===== src/rtl/add_unit_scheduler_pkg.sv =====
// add_unit_scheduler_pkg: shared op and state encodings for the add unit scheduler.
package add_unit_scheduler_pkg;

   localparam logic [1:0] ALU_ADD = 2'b00;
   localparam logic [1:0] ALU_SUB = 2'b01;

   typedef enum logic [2:0] {
      sIdle    = 3'd0,
      sAdd     = 3'd1,
      sInverse = 3'd2,
      sMAdd    = 3'd3,
      sWaitCdb = 3'd4
   } state_t;

endpackage


===== src/rtl/add_unit_scheduler_rr_arbiter.sv =====
// rr_arbiter: round-robin one-hot arbiter; pointer holds the index after the last grant.
module rr_arbiter #(
   parameter int N = 4
) (
   input  logic         clk,
   input  logic         rst,
   input  logic [N-1:0] req,
   input  logic         en,
   output logic [N-1:0] gnt
);

   localparam int PW = (N > 1) ? $clog2(N) : 1;

   logic [PW-1:0] ptr;
   logic [PW-1:0] ptr_nxt;

   always_comb begin
      int idx;
      logic found;
      gnt = '0;
      ptr_nxt = ptr;
      found = 1'b0;
      idx = 0;
      for (int k = 0; k < N; k++) begin
         idx = int'(ptr) + k;
         idx = (idx >= N) ? idx - N : idx;
         if (en && !found && req[idx]) begin
            gnt[idx] = 1'b1;
            ptr_nxt = PW'((idx + 1) % N);
            found = 1'b1;
         end
      end
   end

   always_ff @(posedge clk)
      if (rst)
         ptr <= '0;
      else if (en && |req)
         ptr <= ptr_nxt;

endmodule


===== src/rtl/add_unit_scheduler.sv =====
// add_unit_scheduler: shares one add/sub unit among reservation stations and drives the CDB handshake.
module add_unit_scheduler
   import add_unit_scheduler_pkg::*;
#(
   parameter int N_RS   = 4,
   parameter int DATA_W = 32,
   parameter int TAG_W  = 4
) (
   input  logic                clk,
   input  logic                RST,
   input  logic [N_RS-1:0]     rs_valid,
   input  logic [2*N_RS-1:0]   rs_op,
   input  logic [DATA_W*N_RS-1:0] rs_a,
   input  logic [DATA_W*N_RS-1:0] rs_b,
   input  logic [TAG_W*N_RS-1:0]  rs_tag,
   output logic [N_RS-1:0]     rs_grant,
   output logic                cdb_req,
   input  logic                cdb_ack,
   output logic [TAG_W-1:0]    cdb_tag,
   output logic [DATA_W-1:0]   cdb_data,
   output logic                busy
);

   state_t state, state_nxt;
   logic [DATA_W-1:0] a_q, b_q, sel_a, sel_b;
   logic [TAG_W-1:0]  tag_q, sel_tag;
   logic [1:0]        sel_op;
   logic              window, accept, sel_sub;

   assign window  = (state == sIdle) || (state == sWaitCdb && cdb_ack);
   assign accept  = |rs_grant;
   assign sel_sub = sel_op == ALU_SUB;
   assign cdb_req = state == sWaitCdb;
   assign busy    = state != sIdle;

   rr_arbiter #(.N(N_RS)) u_arb (
      .clk(clk),
      .rst(RST),
      .req(rs_valid),
      .en (window && !RST),
      .gnt(rs_grant)
   );

   always_comb begin
      sel_a = '0;
      sel_b = '0;
      sel_tag = '0;
      sel_op = ALU_ADD;
      for (int i = 0; i < N_RS; i++)
         if (rs_grant[i]) begin
            sel_a = rs_a[i*DATA_W +: DATA_W];
            sel_b = rs_b[i*DATA_W +: DATA_W];
            sel_tag = rs_tag[i*TAG_W +: TAG_W];
            sel_op = rs_op[2*i +: 2];
         end
   end

   always_comb begin
      state_nxt = state;
      case (state)
         sIdle:    state_nxt = accept ? (sel_sub ? sInverse : sAdd) : sIdle;
         sAdd:     state_nxt = sWaitCdb;
         sInverse: state_nxt = sMAdd;
         sMAdd:    state_nxt = sWaitCdb;
         sWaitCdb: state_nxt = !cdb_ack ? sWaitCdb : accept ? (sel_sub ? sInverse : sAdd) : sIdle;
         default:  state_nxt = sIdle;
      endcase
   end

   // Subtract reuses the adder: invert b in sInverse, then add with carry-in in sMAdd.
   always_ff @(posedge clk)
      if (RST) begin
         state <= sIdle;
         a_q <= '0;
         b_q <= '0;
         tag_q <= '0;
         cdb_tag <= '0;
         cdb_data <= '0;
      end else begin
         state <= state_nxt;
         if (accept) begin
            a_q <= sel_a;
            b_q <= sel_b;
            tag_q <= sel_tag;
         end
         if (state == sInverse)
            b_q <= ~b_q;
         if (state == sAdd || state == sMAdd) begin
            cdb_data <= a_q + b_q + DATA_W'(state == sMAdd);
            cdb_tag <= tag_q;
         end
      end

endmodule


===== config.mk =====
export PLATFORM = asap7
export DESIGN_NAME = add_unit_scheduler
export DESIGN_NICKNAME = d
export VERILOG_FILES = /design/src/rtl/add_unit_scheduler_pkg.sv /design/src/rtl/add_unit_scheduler_rr_arbiter.sv /design/src/rtl/add_unit_scheduler.sv
export SDC_FILE = /design/constraint.sdc
export NUM_CORES = 1
export LEC_CHECK = 0
export BUFFER_PORTS_ARGS = -buffer_cell BUFx2_ASAP7_75t_R
export CAP_MARGIN = 20
export CORE_AREA = 1 1 18.9 19.1
export CORNER = TC
export DETAILED_ROUTE_END_ITERATION = 8
export DIE_AREA = 0 0 19.9 20.1
export MAX_ROUTING_LAYER = M5
export PLACE_DENSITY = 0.7
export SLEW_MARGIN = 20
export SYNTH_ARGS = -nofsm -noshare
export SYNTH_HDL_FRONTEND = slang
export SYNTH_HIERARCHICAL = 1
export SYNTH_MINIMUM_KEEP_SIZE = 0
export SYNTH_SLANG_ARGS = --single-unit

===== constraint.sdc =====
# times in ps, capacitances in fF
create_clock -name clk -period 914 [get_ports clk]
set_input_delay 182.8 -clock clk [delete_from_list [all_inputs] [get_ports clk]]
set_output_delay 182.8 -clock clk [all_outputs]
set_load 5 [all_outputs]

==> flow_metrics.py, run 1 <==
metrics = {
    "layout": {
        "syn_to_final_growth_pct": 16.96,
        "drive_above_1_share_pct": 55.21,
        "fin_cells": 1447,
        "fin_nets": 1599,
        "antenna_cells": 0,
        "n_fill_cell": 1660,
    },
    "floorplanning": {
        "rows": 66,
        "initial_core_util_pct": 42.58,
        "die_height_um": 20.10,
        "core-area_um2": 318.5,
        "io_pins": 329,
        "die-width_um": 19.90,
        "die_area_um2": 400.0,
    },
    "setup_path": {
        "path_class": "in2out",
        "critPathLaunchType": "input port",
        "rr_endpoint": "b_q[7]",
        "crit_fanout": 47,
        "worst_r2r_startpoint": "u_arb/ptr[0]",
        "worstPathArrival_ps": 559,
        "ff2ff_path_depth": 11,
        "cp-startpoint": "RST",
        "critical_path_required_ps": 731,
        "critPathCaptureType": "primary output",
        "reg2reg_slack_ps": 234,
    },
    "power": {
        "power.density_nw_per_um2": 8438,
        "vdd_drop_max_uv": 5345,
        "leakage_nw": 135.6,
    },
    "hold_path": {
        "min_path_type": "reg2reg",
        "hp-start": "cdb_data[27]",
        "min_path_cells": 2,
        "whs_endpoint": "cdb_data[27]",
    },
    "place": {
        "place_hpwl_mm": 2.969,
        "dpl.cell_count": 1431,
        "portBuffers": 328,
        "gp_congestion": 0.6638,
    },
    "logic_synthesis": {
        "synth_compound_area_share_pct": 37.82,
        "synthTopCellsByArea": "DFFHQNx1 (23%), OA222x2 (8.8%), AO22x1 (6.5%)",
        "mappedNetlistArea_um2": 135.6,
        "syn-instance-count": 1058,
        "ys_ff_latch": 109,
        "ys_async_sr_fraction_pct": 0,
        "synth_fp_nets": 1347,
        "yosysTopAreaCellShare_pct": 23.44,
        "synthDistinctLibCells": 43,
        "synth_comb_area_leader": "compound AO/OA/AOI/OAI gates",
        "synth_xor_area_share_pct": 7.697,
        "ys.flop_type": "DFFHQNx1",
        "ys.warnings.count": 33,
        "yosys.area_share.adder_pct": 2.139,
        "synth.avg_cell_area_um2": 0.1282,
        "seq_area_frac_synth_pct": 23.44,
        "synthSimpleGateAreaFrac_pct": 20.81,
        "yosysTopAreaCell": "DFFHQNx1",
    },
    "route": {
        "drt_iter0_drc": 302,
        "viasPerCell": 8.066,
        "drtPass1Iterations": 4,
        "via_count": 11672,
        "drcViolationCount": 0,
        "wl_m2_mm": 1.429,
        "wirelength_mm": 3.753,
        "wl_m3_mm": 1.673,
        "detail-route-antenna-nets": 0,
        "wl_per_cell_um": 2.594,
        "route.m4.wl_um": 391,
    },
    "timing": {
        "finalHoldViolCount": 0,
        "relSlewSlack_pct": 30.50,
        "tightest_slew_ps": 222.4,
        "fin_crit_sh_pct": 81.19,
        "finalSetupViolations": 0,
        "worst_clock_skew_ps": 6.921,
        "grt_setup_unrepaired": "false",
        "post-route-min-period_ps": 742.1,
        "slew_violations": 0,
        "fin_setup_tns_ps": 0,
        "fmax_mhz": 1348,
    },
    "grt": {
        "grt_pass1_vias": 10843,
        "grt_max_degree": 81,
        "grt_overflow_total": 0,
        "gr-usage-all-layers_pct": 14.47,
        "grt_pass1_wl_mm": 5.655,
    },
    "clock_tree": {
        "cts_resized": 0,
        "cts.hold.buffers_added": 0,
        "cts_tree": "done",
        "clkTransAtPathRegs_ps": 33,
        "clock_path_buffers": 2,
        "cts-buffers-inserted": 9,
        "htreeDepth": 3,
        "cts_root_buf": "BUFx4",
        "clock_sinks": 109,
        "cts_setup_buffers": 0,
        "clock_latency_ps": 71,
    },
    "run_status": {
        "status": "finished clean",
    },
    "flow_run": {
        "cap_violations": 0,
    },
}
-- state kept, by name, indices dropped and copies added (netlist names) --
register and count:
cdb_tag 4, cdb_data 32, a_q 32, state 3
u_arb/ptr 2, b_q 32, tag_q 4
-- layer usage --
metal  up-vias  share of wire (%)  global-route usage, %
M1        4456                  -                      -
M2        6195                 38                  25.18
M3         802                 45                  20.95
M4         219                 10                  3.894
M5           0                6.9                  4.556
M6           0                  0                      -
M7           -                  0                      -
-- Yosys cell counts (5+ instances only) --
master    number
AO21x1        36
MAJx2         19
OR4x1         13
AO221x1       38
AO211x2        5
OA21x2        67
BUFx3         10
XNOR2x2       23
AO22x1        67
NOR2x1        81
OA211x2       38
OR3x1         23
NAND2x1       41
OR2x2         26
INVx1         76
AOI21x1        7
OA31x2         9
OAI21x1       18
DFFHQNx1     109
BUFx2         79
AND5x1         6
OA222x2       68
AOI211x1       8
BUFx6f         5
XNOR2x1       12
AND4x1        20
AND2x2        71
OA22x2         9
XOR2x2        29
AND3x1        22
-- report_power, final --
group,switching [mW],internal (mW),total [mW]
sequential,0.0636,0.229,0.292
clock,0.0521,0.0245,0.0766
combinational,0.471,0.499,0.970
-- per-stage QoR --
step | hold WS [ps] | setup slack, ps | cell area (um2) | power, mW | utilization (%)
finish | 65.89 | 171.9 | 158.6 | 1.338 | 49.80
CTS | 66.14 | 172.6 | 158.6 | 1.342 | 49.80
global route | 69.14 | 159.2 | 158.6 | 1.391 | 49.80
global placement | 66.46 | 131.0 | 156.6 | 1.263 | 49.17
detailed placement | 66.30 | 120.5 | 156.6 | 1.270 | 49.17
floorplan | 64.36 | 251.8 | 135.6 | 1.179 | -
-- cell usage in the layout, fill, tap and decap left out, types with 36 or more instances in the layout --
| cell type | count |
|---|---|
| AND2x2 | 71 |
| AO21x1 | 36 |
| AO221x1 | 38 |
| AO22x1 | 67 |
| BUFx2 | 329 |
| DFFHQNx1 | 109 |
| INVx1 | 74 |
| NAND2x1 | 41 |
| NOR2x1 | 81 |
| OA211x2 | 38 |
| OA21x2 | 67 |
| OA222x2 | 68 |
-- cell type report --
class | instances | area (um2) | area share (%)
flip-flops and latches | 109 | 31.78 | 20.04
clock buffers | 11 | 1.108 | 0.6985
well taps | 132 | 3.849 | 2.426
repair buffers | 337 | 24.70 | 15.57
inverters | 77 | 3.412 | 2.151
multi-input cells | 776 | 92.86 | 58.54
clock inverters | 5 | 0.9185 | 0.5790
-- worst max-delay path, stage by stage --
cell     delay [ps]
BUFx2            26
INVx2            44
AND4x1           55
INVx1            21
OR4x1            45
OA31x2           37
NAND2x1          12
OA21x2           78
BUFx2            51
-- kinds of logic after synthesis --
logic type | after synthesis
AOI/OAI and AO/OA | 381
and+or+nand+nor | 310
buffers and inverters | 173
DFF | 109
xor gates and xnor gates | 64
adders and majority gates | 21
-- worst max-delay path by stage --
stage / slack (ps) / end / depth (start not counted)
3_3_place_gp: 131 / b_q[29] / 13
2_1_floorplan: 252 / b_q[6] / 16
4_1_cts: 173 / rs_grant[1] / 9
5_1_grt: 159 / rs_grant[1] / 9
6_report: 172 / rs_grant[1] / 9
3_5_place_dp: 120 / b_q[27] / 13
Power figures use the tool's default switching activity.
==> run 2: changes to the inputs <==
Settings changed: ABC_AREA from default to 1, CORE_AREA 1 1 18.9 19.1 to 1 1 19.5 19.7, DIE_AREA 0 0 19.9 20.1 to 0 0 20.5 20.7, PLACE_DENSITY 0.7 to 0.69.
Clock period 914 ps to 735 ps, I/O delays scaled along.
==> run 2 against run 1 <==
Net effect:
- design area up 7.0%
- die area grew 6.1%
- synthesized cell count increased by 17%
- hold slack lost 15 ps
- critical endpoint unchanged
- final cell count grew 13%
- register-to-register slack lost 120 ps
- combinational power is 12% higher
- clock skew rose by 0.41 ps
- area after synthesis rose by 6.9%
==> flow_metrics.py, run 2 <==
metrics = {
    "setup_path": {
        "critical_path_required_ps": 588,
        "crit_fanout": 55,
        "max_stage_delay_ps": 60,
        "worstPathArrival_ps": 516,
        "crit_end": "rs_grant[1]",
        "critPathLaunchType": "input port",
        "crit_chain": "BUFx2 > NOR2x1 > OR3x1 > NOR2x1 > OAI21x1 > NOR2x2 > NAND2x1 > NOR2x1 > NOR3x1 > INVx2 > BUFx3 > BUFx2",
        "ff2ff_path_depth": 13,
        "reg2reg_slack_ps": 114,
        "cp-startpoint": "cdb_ack",
        "critPathCaptureType": "primary output",
        "rr_endpoint": "a_q[26]",
        "path_class": "in2out",
        "worst_r2r_startpoint": "u_arb/ptr[1]",
        "cpMostUsedCell": "NOR2x1",
        "cpMaxStageDelayCell": "BUFx3",
    },
    "flow_run": {
        "cap_violations": 0,
    },
    "floorplanning": {
        "io_pins": 329,
        "die-width_um": 20.50,
        "core-area_um2": 339.1,
        "rows": 68,
        "initial_core_util_pct": 42.76,
        "die_height_um": 20.70,
        "die_area_um2": 424.4,
    },
    "route": {
        "detail-route-antenna-nets": 0,
        "drtPass1Iterations": 4,
        "wl_per_cell_um": 2.353,
        "wl_m2_mm": 1.543,
        "viasPerCell": 7.274,
        "wl_m3_mm": 1.682,
        "route.m4.wl_um": 383,
        "via_count": 11929,
        "drcViolationCount": 0,
        "drt_iter0_drc": 295,
        "top_layer_used": "M5",
        "wirelength_mm": 3.859,
    },
    "layout": {
        "antenna_cells": 0,
        "top_regs": "a_q x32, b_q x32, cdb_data x32",
        "layout_commonest_cell": "BUFx2",
        "final_util_pct": 50.05,
        "drive_above_1_share_pct": 45.21,
        "layout_common_cells": "BUFx2 (328), AOI21x1 (175), OA21x2 (158)",
        "fin_nets": 1788,
        "syn_to_final_growth_pct": 17.05,
    },
    "logic_synthesis": {
        "ys_async_sr_fraction_pct": 0,
        "synth.avg_cell_area_um2": 0.1176,
        "ys.warnings.count": 33,
        "syn-instance-count": 1233,
        "synth_fp_nets": 1522,
        "ys_ff_latch": 109,
        "synthTopCellsByArea": "DFFHQNx1 (22%), AOI21x1 (14%), OA21x2 (11%)",
        "yosysTopAreaCell": "DFFHQNx1",
        "synthDistinctLibCells": 38,
        "ys.flop_type": "DFFHQNx1",
        "yosys-top-cells-count": "AOI21x1 (175), OA21x2 (158), INVx1 (117), NOR2x1 (110), DFFHQNx1 (109)",
        "yosysTopAreaCellShare_pct": 21.92,
        "yosysMostFrequentCell": "AOI21x1",
        "seq_area_frac_synth_pct": 21.92,
        "mappedNetlistArea_um2": 145.0,
    },
    "clock_tree": {
        "cts-buffers-inserted": 9,
        "cts_resized": 0,
        "cts.hold.buffers_added": 0,
        "clock_latency_ps": 71,
        "clkTransAtPathRegs_ps": 39,
        "clock_sinks": 109,
        "clock_path_buffers": 2,
        "cts_tree": "done",
        "cts_root_buf": "BUFx4",
        "htreeDepth": 3,
        "cts_setup_buffers": 0,
    },
    "grt": {
        "grt_max_degree": 62,
        "grt_pass1_vias": 11430,
        "gr-usage-all-layers_pct": 14.27,
        "grt_overflow_total": 0,
        "grt_pass1_wl_mm": 5.931,
    },
    "power": {
        "vdd_drop_max_uv": 3017,
        "leakage_nw": 154.9,
        "power.density_nw_per_um2": 9053,
    },
    "timing": {
        "slew_violations": 0,
        "tightest_slew_ps": 233.5,
        "grt_setup_unrepaired": "false",
        "fin_crit_sh_pct": 90.17,
        "fmax_mhz": 1509,
        "finalSetupViolations": 0,
        "finalHoldViolCount": 0,
        "hold_slack_ps": 51.14,
        "worst_clock_skew_ps": 7.331,
        "post-route-min-period_ps": 662.7,
        "fin_setup_tns_ps": 0,
        "relSlewSlack_pct": 27.05,
    },
    "hold_path": {
        "min_path_type": "reg2reg",
    },
    "place": {
        "gp_congestion": 0.6456,
        "portBuffers": 328,
        "place_hpwl_mm": 3.197,
    },
    "run_status": {
        "status": "finished clean",
    },
}
run 2: cell types whose count changed after synthesis, sizes merged, moves of 23 or more:
cell	delta
AO221	+30
OA222	-68
INV	+55
AOI21	+168
AND2	-47
OAI21	+31
AO22	-67
XNOR2	-23
NAND2	+41
OA21	+91
AO21	+64
NOR2	+41
run 2: how the worst min path moves through the flow:
stage	from	endpoint	slack, ps	cells past startpoint
floorplan	cdb_data[0]	cdb_data[0]	51	1
CTS	cdb_data[1]	cdb_data[1]	52	1
global route	cdb_data[1]	cdb_data[1]	53	1
global placement	cdb_data[1]	cdb_data[1]	53	1
finish	cdb_data[1]	cdb_data[1]	51	1
detailed placement	cdb_data[1]	cdb_data[1]	53	1
run 2: per-stage QoR:
stage          power (mW)  cells  area (um2)  worst slack, ps
4_1_cts             1.539   1640       169.7            68.34
2_1_floorplan       1.322   1233       145.0            139.5
5_1_grt             1.595   1640       169.7            50.33
3_3_place_gp        1.422   1624       167.2            76.16
3_5_place_dp        1.430   1624       167.2            73.23
6_report            1.536   1640       169.7            72.28
run 2: layer usage:
metal / GRT usage (%) / vias to the layer above
M2: 26.20 / 6199
M5: 4.037 / 0
M4: 3.467 / 219
M3: 20.16 / 711
M7: - / -
M6: - / 0
M1: - / 4800
run 2: kinds of logic after synthesis:
| group | share of synthesized area [%] |
|---|---|
| buffers and inverters | 8.880 |
| adder cells (fa/ha/maj) | 0.2816 |
| AND/OR/NAND/NOR | 17.67 |
| AO/OA/AOI/OAI | 45.42 |
| flip-flops | 21.92 |
| XOR/XNOR | 5.823 |
run 2: area by class of cell:
type / count / area [um2]
repair buffers: 339 / 24.99
flip-flops and latches: 109 / 31.78
well taps: 136 / 3.966
multi-input cells: 908 / 100.3
clock buffers: 12 / 1.677
clock inverters: 4 / 0.8748
inverters: 132 / 6.094
fillers: 1861 / 169.4
run 2: worst max-delay path: cells and delay by family:
| kind | cells | cell delay (ps) |
|---|---|---|
| AND/OR/NAND/NOR | 7 | 166 |
| AO/OA/AOI/OAI | 1 | 30 |
| buffers and inverters | 4 | 158 |
run 2: where the power goes:
group          total (mW)  leakage, nW  switching [mW]  internal, mW
Combinational        1.09          128           0.589         0.498
Sequential          0.334         24.4          0.0562         0.277
Clock               0.115         2.89          0.0669        0.0484
